`config.mk`:
```
export PLATFORM = ihp-sg13g2
export DESIGN_NAME = booth_result_buffer_flat
export DESIGN_NICKNAME = d
export VERILOG_FILES = /design/src/rtl/booth_result_buffer_if.sv /design/src/rtl/booth_result_buffer.sv /design/src/flat_wrapper.sv
export SDC_FILE = /design/constraint.sdc
export NUM_CORES = 1
export LEC_CHECK = 0
export ABC_AREA = 1
export BUFFER_PORTS_ARGS = -buffer_cell sg13g2_buf_2
export CORE_AREA = 35 35 166 234
export CTS_BUF_LIST = sg13g2_buf_16
export DETAILED_ROUTE_END_ITERATION = 6
export DIE_AREA = 0 0 201 269
export GPL_ROUTABILITY_DRIVEN = 0
export PLACE_DENSITY = 0.8
export RECOVER_POWER = 100
export SLEW_MARGIN = 20
export SYNTH_ARGS = -nofsm -noshare
export SYNTH_HDL_FRONTEND = slang
export SYNTH_SLANG_ARGS = --single-unit
```
`constraint.sdc`:
```
create_clock -name clk -period 3.25 [get_ports clk]
set_input_delay 0.975 -clock clk [delete_from_list [all_inputs] [get_ports clk]]
set_output_delay 0.975 -clock clk [all_outputs]
set_load 0.05 [all_outputs]
```
`src/rtl/booth_result_buffer_if.sv`:
```
// Stream/credit bundle between the Booth core, its issuer and the result consumer.
// Optional tag lane is present when BOOTH_RB_TAG_EN is defined.
interface booth_result_buffer_if #(
  parameter int PW    = 16,
  parameter int DEPTH = 8
);
  localparam int LW = $clog2(DEPTH) + 1;

  logic          issue;
  logic          credit_ok;
  logic          r_valid;
  logic [PW-1:0] r_data;
  logic          m_valid;
  logic          m_ready;
  logic [PW-1:0] m_data;
  logic [LW-1:0] level;
  logic          err;
`ifdef BOOTH_RB_TAG_EN
  logic [3:0]    m_tag;

  modport master (
    output issue, r_valid, r_data, m_ready,
    input  credit_ok, m_valid, m_data, level, err, m_tag
  );

  modport slave (
    input  issue, r_valid, r_data, m_ready,
    output credit_ok, m_valid, m_data, level, err, m_tag
  );
`else
  modport master (
    output issue, r_valid, r_data, m_ready,
    input  credit_ok, m_valid, m_data, level, err
  );

  modport slave (
    input  issue, r_valid, r_data, m_ready,
    output credit_ok, m_valid, m_data, level, err
  );
`endif
endinterface

```
`src/rtl/booth_result_buffer.sv`:
```
// Result FIFO with credit accounting behind the non-stallable 8-bit Booth multiplier core.
// Define BOOTH_RB_TAG_EN to carry a 4-bit issue sequence tag alongside each product.
module booth_result_buffer #(
  parameter int DEPTH        = 8,
  parameter int PW           = 16,
  parameter int MAX_INFLIGHT = 8
) (
  input logic                  clk,
  input logic                  rst_n,
  booth_result_buffer_if.slave bus
);

  localparam int AW = $clog2(DEPTH);
  localparam int LW = AW + 1;
  localparam int IW = $clog2(MAX_INFLIGHT + 1);
  localparam int SW = ((LW > IW) ? LW : IW) + 1;
  localparam int CORE_LAT = 6;

  logic [PW-1:0] mem [DEPTH];
  logic [AW-1:0] wr_ptr;
  logic [AW-1:0] rd_ptr;
  logic [LW-1:0] level_q;
  logic [IW-1:0] inflight_q;
  logic          m_valid_q;
  logic [PW-1:0] m_data_q;
  logic          err_q;

  logic          pop;
  logic          full;
  logic          push;
  logic          drop;
  logic          issue_bad;
  logic          credit_ok;
  logic [AW-1:0] rd_ptr_n;
  logic [LW-1:0] level_n;
  logic [LW-1:0] remain;
  logic [PW-1:0] head_n;
  logic [IW-1:0] inflight_n;
  logic [SW-1:0] credit_sum;

  // Credit is a pure decode of registered level and in-flight count.
  always_comb begin
    credit_sum = SW'(level_q) + SW'(inflight_q);
    credit_ok  = credit_sum < SW'(DEPTH);
  end

  always_comb begin
    pop       = m_valid_q & bus.m_ready;
    full      = (level_q == LW'(DEPTH));
    push      = bus.r_valid & (~full | pop);
    drop      = bus.r_valid & full & ~pop;
    issue_bad = bus.issue & (~credit_ok | (inflight_q == IW'(MAX_INFLIGHT)));
    rd_ptr_n  = rd_ptr + AW'(pop);
    level_n   = level_q + LW'(push) - LW'(pop);
    remain    = level_q - LW'(pop);
    // With nothing left behind the popped head, the new head is the word being pushed.
    head_n    = (remain == '0) ? bus.r_data : mem[rd_ptr_n];
  end

  always_comb begin
    inflight_n = inflight_q;
    if (bus.issue && !bus.r_valid) begin
      if (inflight_q != IW'(MAX_INFLIGHT)) begin
        inflight_n = inflight_q + 1'b1;
      end
    end else if (!bus.issue && bus.r_valid) begin
      if (inflight_q != '0) begin
        inflight_n = inflight_q - 1'b1;
      end
    end
  end

  always_ff @(posedge clk) begin
    if (rst_n && push) begin
      mem[wr_ptr] <= bus.r_data;
    end
  end

  always_ff @(posedge clk) begin
    if (!rst_n) begin
      wr_ptr     <= '0;
      rd_ptr     <= '0;
      level_q    <= '0;
      inflight_q <= '0;
      m_valid_q  <= 1'b0;
      m_data_q   <= '0;
      err_q      <= 1'b0;
    end else begin
      if (push) begin
        wr_ptr <= wr_ptr + 1'b1;
      end
      rd_ptr     <= rd_ptr_n;
      level_q    <= level_n;
      m_valid_q  <= (level_n != '0);
      if (level_n != '0) begin
        m_data_q <= head_n;
      end
      inflight_q <= inflight_n;
      if (drop || issue_bad) begin
        err_q <= 1'b1;
      end
    end
  end

`ifdef BOOTH_RB_TAG_EN
  logic [3:0] tag_cnt;
  logic [3:0] tag_dl  [CORE_LAT];
  logic [3:0] tag_mem [DEPTH];
  logic [3:0] m_tag_q;

  always_ff @(posedge clk) begin
    if (rst_n && push) begin
      tag_mem[wr_ptr] <= tag_dl[CORE_LAT-1];
    end
  end

  // The delay line shifts every cycle so its tail lines up with the core's v_out.
  always_ff @(posedge clk) begin
    if (!rst_n) begin
      tag_cnt <= '0;
      for (int i = 0; i < CORE_LAT; i++) begin
        tag_dl[i] <= '0;
      end
      m_tag_q <= '0;
    end else begin
      if (bus.issue) begin
        tag_cnt <= tag_cnt + 1'b1;
      end
      tag_dl[0] <= tag_cnt;
      for (int i = 1; i < CORE_LAT; i++) begin
        tag_dl[i] <= tag_dl[i-1];
      end
      if (level_n != '0) begin
        m_tag_q <= (remain == '0) ? tag_dl[CORE_LAT-1] : tag_mem[rd_ptr_n];
      end
    end
  end

  assign bus.m_tag = m_tag_q;
`endif

  assign bus.credit_ok = credit_ok;
  assign bus.m_valid   = m_valid_q;
  assign bus.m_data    = m_data_q;
  assign bus.level     = level_q;
  assign bus.err       = err_q;

endmodule
```
`src/flat_wrapper.sv`:
```
// flat-port wrapper written by rule: the top's interface ports become plain ports
module booth_result_buffer_flat 
#(
  parameter int DEPTH        = 8,
  parameter int PW           = 16,
  parameter int MAX_INFLIGHT = 8
)
  (clk, rst_n, bus_issue, bus_r_valid, bus_r_data, bus_m_ready, bus_credit_ok, bus_m_valid, bus_m_data, bus_level, bus_err);
  booth_result_buffer_if #(.PW(PW), .DEPTH(DEPTH)) bus_i ();
  input logic clk;
  input logic rst_n;
  input wire logic [$bits(bus_i.issue)-1:0] bus_issue;
  input wire logic [$bits(bus_i.r_valid)-1:0] bus_r_valid;
  input wire logic [$bits(bus_i.r_data)-1:0] bus_r_data;
  input wire logic [$bits(bus_i.m_ready)-1:0] bus_m_ready;
  output wire logic [$bits(bus_i.credit_ok)-1:0] bus_credit_ok;
  output wire logic [$bits(bus_i.m_valid)-1:0] bus_m_valid;
  output wire logic [$bits(bus_i.m_data)-1:0] bus_m_data;
  output wire logic [$bits(bus_i.level)-1:0] bus_level;
  output wire logic [$bits(bus_i.err)-1:0] bus_err;
  assign bus_i.issue = bus_issue;
  assign bus_i.r_valid = bus_r_valid;
  assign bus_i.r_data = bus_r_data;
  assign bus_i.m_ready = bus_m_ready;
  assign bus_credit_ok = bus_i.credit_ok;
  assign bus_m_valid = bus_i.m_valid;
  assign bus_m_data = bus_i.m_data;
  assign bus_level = bus_i.level;
  assign bus_err = bus_i.err;
  booth_result_buffer #(.DEPTH(DEPTH), .PW(PW), .MAX_INFLIGHT(MAX_INFLIGHT)) u_core (.clk(clk), .rst_n(rst_n), .bus(bus_i));
endmodule
```
==> metrics.md, run 1 <==
| Metric | Value |
|---|---|
| Worst slack, placed | `691 ps` |
| Yosys Warn Count | `1` |
| Part of the power in registers | `between 40% and 50%` |
| Clock Skew | `about 16 ps` |
| Mux share of post-synthesis cell area | `0%` |
| DRC viols | `0` |
| Initial antenna violation count | `0` |
| Tcrit/Tclk final | `between 70% and 80%` |
| Relative slew slack | `a little over four fifths` |
| Initial Util | `between 50% and 60%` |
| Clock share of power | `between 30% and 40%` |
| First-pass GRT wire length | `47100 um` |
| Top cell type's share of synthesized area | `around 52%` |
| Peak VDD IR | `approximately 9 mV` |
| Post-cts resize count | `0` |
| CTS buffer count | `49` |
| Gr usage total | `under 10%` |
| Distinct cells, synth | `26` |
| Clock sinks | `160` |
| # Max-Cap Violations | `0` |
| Diodes inserted | `0` |
| Comb pwr share | `roughly a fifth` |
| Post-synthesis sequential area ratio | `52.0%` |
| CP max-delay cell | `buf_1` |
| Cell taking the most area after synthesis | `dfrbpq_1` |
| Core area | `25200 um^2` |
| Status | `finished with violations` |
| RSZ-0062 raised after global routing | `false` |
| Root Driver | `buf_16` |
| CP max FO | `8` |
| CP Launch Type | `primary input` |
| HPWL Detailed | `about 22000 um` |
| Total setup buffers inserted after CTS | `0` |
| Setup_tns | `0 ps` |
| Die height | `about 270 um` |
| Largest family of logic cells by synthesized area | `simple AND/OR/NAND/NOR gates` |
| Worst slew pin tran | `approximately 400 ps` |
| Clock latency on the worst-skew pair | `a little under 300 ps` |
| Slew Limit Fails | `0` |
| Area Growth Syn to Fin | `24.2%` |
| Synth top area cells | `dfrbpq_1 (52%), nand2_1 (13%), o21ai_1 (10%)` |
| Largest net degree at the start of global routing | `17` |
| Min-delay worst type | `reg -> reg` |
| Die area | `54100 um^2` |
| Most frequent cell after synthesis | `nand2_1` |
| Power Density | `about 440 nW/um^2` |
| Drt pass-1 iters | `5` |
| CP max stage delay | `210 ps` |
| Sw Ratio | `24.2%` |
| Reg clk slew, reported paths | `20 ps` |
| Die width | `between 200 and 250 um` |
| Port Buf Inserts | `43` |
| Failing checks | `fanout limit` |
| Setup ws final | `~700 ps` |
| Vias in the first global route | `~7200` |
| Final Hold Fails | `0` |
| Cells after synthesis | `~1000` |
| Clock Tree Buf Depth | `3` |
| Ports | `44` |
| WL final | `between 30000 and 40000 um` |
| GRT overflow | `0` |
| #FFs+latches synth | `160` |
| Detail Route Antenna Nets | `0` |
| Required @ worst endpoint | `between 3000 and 4000 ps` |
| Final min period | `between 2000 and 3000 ps` |
| H-tree depth | `5` |
| CP Cell Sequence | `buf_1 -> nand2_1 -> nand3_1 -> nand2_1 -> nor2_1 -> inv_1 -> nor2_1 -> inv_1 -> nor2_1 -> nand2_1 -> buf_1 -> buf_1 -> o21ai_1` |
| Simple-Gate Fraction of Synth Area | `between 20 and 30%` |
| Iteration-0 DRC Markers | `370` |
| Synth Area per Inst | `14.5 um^2` |
| Pint | `between 6 and 7 mW` |
| Worst path bufs/invs | `5` |
| # Taps | `0` |
| Xor/xnor share of the synthesized area | `about 1.1%` |
| P_leak | `around 520 nW` |
| Nets | `roughly 1300` |
| Hold Buf Count CTS | `0` |
| Max-fanout violation count | `1` |
| Worst Path Arrival | `about 2700 ps` |
| Predominant post-synthesis flop cell | `dfrbpq_1` |
| CTS tree | `built` |
| Post-Syn Area | `about 15000 um^2` |
| Achievable Freq | `slightly below 400 MHz` |
| Setup violators final | `0` |
| Via density | `5.64` |
| Compound-gate portion of the synthesized area | `between 10% and 20%` |
| Via total after detailed routing | `7418` |
| Routed WL per cell | `between 20 and 25 um` |
| Crit path max-delay family | `simple AND/OR/NAND/NOR gates` |
| Row Count | `51` |
| Sw power | `approximately 2 mW` |
| Setup CP Type | `in -> reg` |
| Worst Setup End Kind | `flop` |
| Synth cell count leaders | `nand2_1 (264), o21ai_1 (167), dfrbpq_1 (160)` |
| Share of cells above drive strength 1 | `6.24%` |
[logic make-up (layout without fill, tap and decap cells)]
logic type      Yosys count  after routing
compound gates          179            179
buf+inv                 157            271
xor+xnor                 11             11
other cells               1            160
simple gates            534            534
flops                   160            160
[layout make-up]
class,count,area [um^2]
flip-flops and latches,160,7840
tie cells,160,1160
fillers,1178,6470
clock buffers,49,2220
multi-input cells,724,5990
inverters,91,499
repair buffers,131,983
[power groups by stage]
stage / Clock (mW) / Combinational [mW] / Sequential [mW]
after global routing: 3.05 / 1.76 / 3.68
after detailed placement: 0 / 1.58 / 3.66
after CTS: 2.96 / 1.61 / 3.65
final: 2.95 / 1.56 / 3.64
after global placement: 0 / 1.54 / 3.64
after floorplan: 0 / 1.09 / 3.72
[path summary, 6_finish.rpt]
kind	start	endpoint	slack, ps	cells past startpoint
worst max-delay path	bus_m_ready	u_core.mem[6][8]	700	13
worst min-delay path	u_core.mem[2][5]	u_core.mem[2][5]	280	2
worst max register to register	u_core.bus.m_valid	u_core.mem[6][8]	1260	12
worst min register to register	u_core.mem[2][5]	u_core.mem[2][5]	280	2
[stage by stage]
stage	total power [mW]	utilization [%]	hold WS (ps)	cell area, um^2	instances
finish	8.16	74.3	284	18700	1315
global route	8.49	74.3	297	18700	1315
CTS	8.21	74.7	287	18800	1315
detailed placement	5.23	65.9	279	16600	1266
global placement	5.18	65.9	275	16600	1266
floorplan	4.81	-	265	16200	1201
[flip-flops by register name, summed over array words and instances (netlist names)]
name,flops
u_core.mem,128
u_core.bus.m_data,16
u_core.bus.level,4
u_core.inflight_q,4
u_core.rd_ptr,3
u_core.wr_ptr,3
u_core.bus.err,1
u_core.bus.m_valid,1
[routing by layer]
layer	up-vias	global-route usage, %	routed length, um
Metal1	3816	-	-
Metal3	233	11.0	12600
Metal5	-	0	15
Metal2	3367	19.5	16100
Metal4	2	0.0962	1300
[placed cells by master (no fill, tap or decap), types with 2 or more instances in the layout]
cell type    n
buf_2       18
dfrbpq_1   160
nor2_2      10
inv_2        2
nor2b_1      2
xnor2_1     10
buf_16      49
nor3_1       6
tiehi      160
o21ai_1    167
inv_1       89
nor2_1      94
buf_1      113
nand2b_1    69
nand2_1    275
a21oi_1     10
nand3_1     74
nand2_2      2
[worst min-delay path, cell delays in order (launching register included)]
cell,delay (ps)
dfrbpq_1,170
nand2_1,40
o21ai_1,40
No activity file was read; power rests on OpenSTA's default activity.
==> run 2: changes to the inputs <==
--- a/config.mk
+++ b/config.mk
@@ -7,12 +7,12 @@
 export LEC_CHECK = 0
 export ABC_AREA = 1
 export BUFFER_PORTS_ARGS = -buffer_cell sg13g2_buf_2
-export CORE_AREA = 35 35 166 234
+export CORE_AREA = 35 35 172 242
 export CTS_BUF_LIST = sg13g2_buf_16
 export DETAILED_ROUTE_END_ITERATION = 6
-export DIE_AREA = 0 0 201 269
+export DIE_AREA = 0 0 207 277
 export GPL_ROUTABILITY_DRIVEN = 0
-export PLACE_DENSITY = 0.8
+export PLACE_DENSITY = 0.77
 export RECOVER_POWER = 100
 export SLEW_MARGIN = 20
 export SYNTH_ARGS = -nofsm -noshare
==> constraint.sdc (replaced) <==
create_clock -name clk -period 2.3 [get_ports clk]
set_input_delay 0.69 -clock clk [delete_from_list [all_inputs] [get_ports clk]]
set_output_delay 0.69 -clock clk [all_outputs]
set_load 0.05 [all_outputs]
==> run 2 against run 1 <==
Against the previous run:
- the flow still finishes with violations (fanout limit)
- power up 42%
- highest routed layer unchanged
- via count about the same
- sequential share of layout area down 0.43 points
==> metrics.md, run 2 (synthesis gave the netlist of run 1 again) <==
| Metric | Value |
|---|---|
| CTS buffer count | `49` |
| Drt pass-1 iters | `4` |
| Final Hold Fails | `0` |
| Row Count | `between 50 and 60` |
| # Taps | `0` |
| Worst hold stages | `2` |
| Fill count | `roughly 1400` |
| DRC viols | `0` |
| Vias in the first global route | `between 7000 and 8000` |
| H-tree depth | `5` |
| Core area | `around 28000 um^2` |
| P_leak | `687 nW` |
| Total design power | `between 10 and 15 mW` |
| Area Growth Syn to Fin | `25.5%` |
| Gr usage total | `under 10%` |
| Max FFs per register | `approximately 130` |
| Placed Cells | `about 1300` |
| Via density | `about 5.6` |
| Crit path max-delay family | `simple AND/OR/NAND/NOR gates` |
| Required @ worst endpoint | `about 2500 ps` |
| Metal4 wire length | `~1800 um` |
| First-pass GRT wire length | `47600 um` |
| CP max FO | `8` |
| Part of the power in registers | `between 40% and 50%` |
| Detail Route Antenna Nets | `0` |
| Power Density | `roughly 600 nW/um^2` |
| Sw power | `around 2.8 mW` |
| WL final | `between 30000 and 40000 um` |
| Clock latency on the worst-skew pair | `between 200 and 300 ps` |
| Diodes inserted | `0` |
| Relative slew slack | `around nine tenths` |
| Comb pwr share | `approximately a fifth` |
| Failing checks | `fanout limit` |
| Share of cells above drive strength 1 | `around 7.6%` |
| Worst Path Arrival | `about 2200 ps` |
| Largest net degree at the start of global routing | `17` |
| Sw Ratio | `24.2%` |
| Setup CP Type | `in -> reg` |
| Hold Buf Count CTS | `0` |
| Hold Startpoint | `u_core.mem[4][4]` |
| R2R Setup Slk | `about 500 ps` |
| CP Launch Type | `primary input` |
| Metal3 WL | `between 10000 and 15000 um` |
| Area occupied by registers | `approximately 7800 um^2` |
| Largest Register | `u_core.mem` |
| Initial Util | `around 54%` |
| Clock Skew | `7.40 ps` |
| Die width | `around 210 um` |
| Initial antenna violation count | `0` |
| Die height | `277 um` |
| Port Buf Inserts | `between 40 and 50` |
| # Max-Cap Violations | `0` |
| Min-delay worst type | `reg -> reg` |
| Nets | `about 1400` |
| CP max-delay cell | `nand2_1` |
| Status | `finished with violations` |
| Reg-to-reg critical path startpoint | `u_core.bus.m_valid` |
| Routed WL per cell | `about 23 um` |
| Reg clk slew, reported paths | `approximately 20 ps` |
| GRT overflow | `0` |
| Tcrit/Tclk final | `86.7%` |
| Ports | `between 40 and 50` |
| Slew Limit Fails | `0` |
| Hold Path Sink | `u_core.mem[4][4]` |
| Fin cells | `between 1000 and 1500` |
| RSZ-0062 raised after global routing | `false` |
| Most frequent cells in the layout | `nand2_1 (271), o21ai_1 (167), dfrbpq_1 (160), tiehi (160), buf_1 (117)` |
| Commonest non-fill, non-tap cell in the layout | `nand2_1` |
| Worst Setup End Kind | `flop` |
| Root Driver | `buf_16` |
| Setup ws final | `roughly 310 ps` |
| Worst slack, placed | `82.3 ps` |
| Setup_tns | `0 ps` |
| Clock Tree Buf Depth | `3` |
| Worst slew pin tran | `288 ps` |
| Die area | `57300 um^2` |
| Multi-input combinational cell area | `6030 um^2` |
| Setup violators final | `0` |
| Pint | `about 9 mW` |
| CP Cell Sequence | `buf_2 -> nand2_2 -> nand3_1 -> nand2_1 -> nor2b_1 -> nand2_1 -> nand2_1 -> nand2_1 -> nand2_1 -> nand2_2 -> nor2_2 -> buf_1 -> nand2_1 -> nand2_1 -> nor2_2` |
| Final min period | `1990 ps` |
| CP most frequent cell | `nand2_1` |
| Worst path bufs/invs | `2` |
| Metal2 wire length | `approximately 16000 um` |
| Via total after detailed routing | `~7400` |
| Peak VDD IR | `~26 mV` |
| CTS tree | `built` |
| Clock sinks | `160` |
| Iteration-0 DRC Markers | `roughly 330` |
| Max-fanout violation count | `1` |
| Hold slack | `between 200 and 300 ps` |
| Total setup buffers inserted after CTS | `0` |
| Worst r2r path cells | `14` |
| Post-cts resize count | `0` |
| Clock share of power | `36.2%` |
| HPWL Detailed | `22100 um` |
| Achievable Freq | `about 500 MHz` |
| CP max stage delay | `between 150 and 200 ps` |
| Reg2Reg Capture Point | `u_core.bus.m_data[12]` |
[run 2: cell count changes in the layout (fill, tap and decap cells not counted)]
cell	delta
buf_2	+8
buf_1	+4
nand2_1	-4
nand2_2	+4
nor2_1	-3
nor2_2	+3
buf_8	+2
buf_4	+1
nor3_1	-1
nor3_2	+1
[run 2: per-stage QoR]
stage / utilization, % / cell area (um^2)
final: 67.7 / 18900
after global routing: 67.7 / 18900
after CTS: 68.1 / 19000
after detailed placement: 60.1 / 16800
after global placement: 60.1 / 16800
after floorplan: - / 16200
[run 2: worst register-to-register path: stages (launching register included)]
cell and delay, ps:
dfrbpq_1 250, nand2_2 150, nand3_1 130, nand2_1 190, nor2b_1 150, nand2_1 130
nand2_1 70, nand2_1 50, nand2_1 60, nand2_2 60, nor2_2 90, buf_1 180
nand2_1 80, nand2_1 50, nor2_2 40
[run 2: per-layer routing]
metal | GRT usage (%) | share of wire [%]
Metal5 | 0 | 0.0099
Metal4 | 0.280 | 5.9
Metal3 | 10.3 | 40
Metal2 | 18.6 | 54
[run 2: power by group through the flow]
stage | logic [mW] | clock network, mW | registers, mW
after floorplan | 1.54 | 0 | 5.26
after global placement | 2.18 | 0 | 5.15
after detailed placement | 2.23 | 0 | 5.16
after CTS | 2.28 | 4.20 | 5.15
after global routing | 2.52 | 4.33 | 5.20
final | 2.22 | 4.19 | 5.15
[run 2: layout make-up]
class | count | share of cell area [%]
inverter | 91 | 2.64
clock buffer | 49 | 11.8
sequential | 160 | 41.5
timing repair buffer | 146 | 6.07
multi-input combinational | 724 | 31.9
tie | 160 | 6.15
[run 2: worst max-delay path by stage]
stage / start / end / slack (ps) / depth (start not counted)
2_1_floorplan: bus_m_ready / u_core.bus.m_data[10] / 520 / 12
3_3_place_gp: bus_m_ready / u_core.bus.m_data[3] / 80 / 13
3_5_place_dp: bus_m_ready / u_core.bus.m_data[3] / 80 / 13
4_1_cts: bus_m_ready / u_core.bus.m_data[3] / 370 / 13
5_1_grt: bus_m_ready / u_core.bus.m_data[15] / 110 / 15
6_report: bus_m_ready / u_core.bus.m_data[12] / 310 / 15
==> run 3: changes to the inputs <==
--- a/config.mk
+++ b/config.mk
@@ -7,13 +7,16 @@
 export LEC_CHECK = 0
 export ABC_AREA = 1
 export BUFFER_PORTS_ARGS = -buffer_cell sg13g2_buf_2
-export CORE_AREA = 35 35 172 242
+export CELL_PAD_IN_SITES_DETAIL_PLACEMENT = 1
+export CELL_PAD_IN_SITES_GLOBAL_PLACEMENT = 1
+export CORE_AREA = 35 35 189 269
 export CTS_BUF_LIST = sg13g2_buf_16
 export DETAILED_ROUTE_END_ITERATION = 6
-export DIE_AREA = 0 0 207 277
+export DIE_AREA = 0 0 224 304
 export GPL_ROUTABILITY_DRIVEN = 0
-export PLACE_DENSITY = 0.77
+export PLACE_DENSITY_LB_ADDON = 0.1
 export RECOVER_POWER = 100
+export SKIP_LAST_GASP = 1
 export SLEW_MARGIN = 20
 export SYNTH_ARGS = -nofsm -noshare
 export SYNTH_HDL_FRONTEND = slang
==> run 3 against run 2 <==
Against the previous run:
- the flow still finishes with violations (fanout limit)
- wire length increased by 13%
- critical path depth did not move
- via count down 3.4%
- sequential cell count is the same
- global-route usage decreased by 0.44 points
- register-to-register slack hardly changed
- combinational power grew 3%
- first-iteration DRC count grew 8.4%
==> metrics.md, run 3 (synthesis gave the netlist of run 1 again) <==
| Metric | Value |
|---|---|
| Status | `finished with violations` |
| Failing checks | `fanout limit` |
| Worst hold stages | `2` |
| Worst slack, placed | `~12 ps` |
| Detail Route Antenna Nets | `0` |
| CTS tree | `built` |
| Metal4 wire length | `806 um` |
| Largest Register | `u_core.mem` |
| Required @ worst endpoint | `about 2500 ps` |
| Die width | `about 220 um` |
| Max FFs per register | `128` |
| # Taps | `0` |
| Relative slew slack | `between 80 and 90%` |
| Via total after detailed routing | `7169` |
| Final Hold Fails | `0` |
| Post-cts resize count | `0` |
| Nets | `1347` |
| CP Launch Type | `primary input` |
| Reg-to-reg critical path startpoint | `u_core.bus.m_valid` |
| Min-delay worst type | `reg -> reg` |
| WL final | `between 30000 and 40000 um` |
| CTS buffer count | `49` |
| DRC viols | `0` |
| Hold slack | `around 280 ps` |
| Top Metal Used | `Metal4` |
| Final min period | `2050 ps` |
| Commonest non-fill, non-tap cell in the layout | `nand2_1` |
| Clock sinks | `160` |
| CP max-delay cell | `nor2_1` |
| Root Driver | `buf_16` |
| Hold Startpoint | `u_core.mem[2][11]` |
| Setup CP Type | `in -> reg` |
| Routed WL per cell | `around 26 um` |
| Reg2Reg Capture Point | `u_core.bus.m_data[12]` |
| H-tree depth | `5` |
| Hold Path Sink | `u_core.mem[2][11]` |
| # Max-Cap Violations | `0` |
| Most frequent cells in the layout | `nand2_1 (268), o21ai_1 (167), dfrbpq_1 (160), tiehi (160), buf_1 (103)` |
| Setup ws final | `~250 ps` |
| Vias in the first global route | `around 7500` |
| Worst r2r path cells | `14` |
| Initial Util | `42.5%` |
| CP Cell Sequence | `buf_1 -> nand2_2 -> nand3_1 -> nand2_2 -> nor2b_2 -> nand2_1 -> nand2_1 -> nand2_1 -> nand2_2 -> nand2_2 -> nor2_1 -> buf_1 -> nand2_1 -> nand2_1 -> nor2_2` |
| HPWL Detailed | `26100 um` |
| Metal2 wire length | `just under 20000 um` |
| Drt pass-1 iters | `4` |
| Die height | `roughly 300 um` |
| R2R Setup Slk | `approximately 510 ps` |
| P_leak | `between 1000 and 1500 nW` |
| Gr usage total | `~6.7%` |
| Area Growth Syn to Fin | `25.6%` |
| Largest net degree at the start of global routing | `17` |
| First-pass GRT wire length | `approximately 52000 um` |
| CP most frequent cell | `nand2_1` |
| Max-fanout violation count | `1` |
| Crit path max-delay family | `simple AND/OR/NAND/NOR gates` |
| Worst Path Arrival | `roughly 2200 ps` |
| Share of cells above drive strength 1 | `8.31%` |
| Metal3 WL | `~14000 um` |
| Core area | `about 35000 um^2` |
| Row Count | `61` |
| Setup_tns | `0 ps` |
| Peak VDD IR | `around 8.7 mV` |
| Worst Setup End Kind | `flop` |
| Total design power | `~12 mW` |
| Placed Cells | `roughly 1300` |
| Via density | `roughly 5.4` |
| Diodes inserted | `0` |
| Port Buf Inserts | `43` |
| Ports | `44` |
| Clock Tree Buf Depth | `3` |
| RSZ-0062 raised after global routing | `false` |
| Power Density | `approximately 600 nW/um^2` |
| Setup violators final | `0` |
| Iteration-0 DRC Markers | `362` |
| Die area | `roughly 68000 um^2` |
| GRT overflow | `0` |
| Tcrit/Tclk final | `around 89%` |
| Slew Limit Fails | `0` |
| Initial antenna violation count | `0` |
| Worst slew pin tran | `approximately 450 ps` |
| Fin cells | `around 1300` |
| Clock latency on the worst-skew pair | `just under 300 ps` |
| Clock Skew | `roughly 8.6 ps` |
| Hold Buf Count CTS | `0` |
| CP max stage delay | `240 ps` |
| Worst path bufs/invs | `2` |
| Total setup buffers inserted after CTS | `0` |
| CP max FO | `6` |
| Reg clk slew, reported paths | `roughly 20 ps` |
| Crit. Startpoint | `bus_m_ready` |
| Achievable Freq | `about 490 MHz` |
-- run 3: cell count changes in the layout (fill, tap and decap cells not counted), sizes merged --
cell / delta
buf: -6
-- run 3: worst max-delay path by stage --
stage,to,slack (ps),cells past startpoint
detailed placement,u_core.bus.m_data[4],10,13
floorplan,u_core.bus.m_data[10],520,12
global placement,u_core.bus.m_data[7],9,12
finish,u_core.bus.m_data[12],250,15
global route,u_core.bus.m_data[12],80,15
CTS,u_core.bus.m_data[4],320,13
-- run 3: area by class of cell --
class	instances	area (um^2)
Fill cell	2471	16500
Sequential cell	160	7840
Inverter	91	499
Tie cell	160	1160
Multi-Input combinational cell	724	6030
Timing Repair Buffer	140	1160
Clock buffer	49	2220
-- run 3: layer usage --
layer   vias up  global-route usage (%)
Metal5        -                       0
Metal4        0                   0.125
Metal3      100                    9.74
Metal2     3233                    17.6
Metal1     3836                       -
-- run 3: per-stage QoR --
| stage | instance area (um^2) | util (%) |
|---|---|---|
| 6_report | 18900 | 53.4 |
| 5_1_grt | 18900 | 53.4 |
| 3_5_place_dp | 16800 | 47.4 |
| 4_1_cts | 19000 | 53.7 |
| 2_1_floorplan | 16200 | - |
| 3_3_place_gp | 16800 | 47.4 |
-- run 3: power breakdown --
part           switching, mW  internal, mW
Clock                   1.12          3.08
Sequential             0.276          4.88
Combinational           1.47         0.826
Total                   2.86          8.79
-- run 3: tightest hold or removal path: stages, from the launching register on --
cell and delay (ps):
dfrbpq_1 170, nand2_1 40, o21ai_1 40
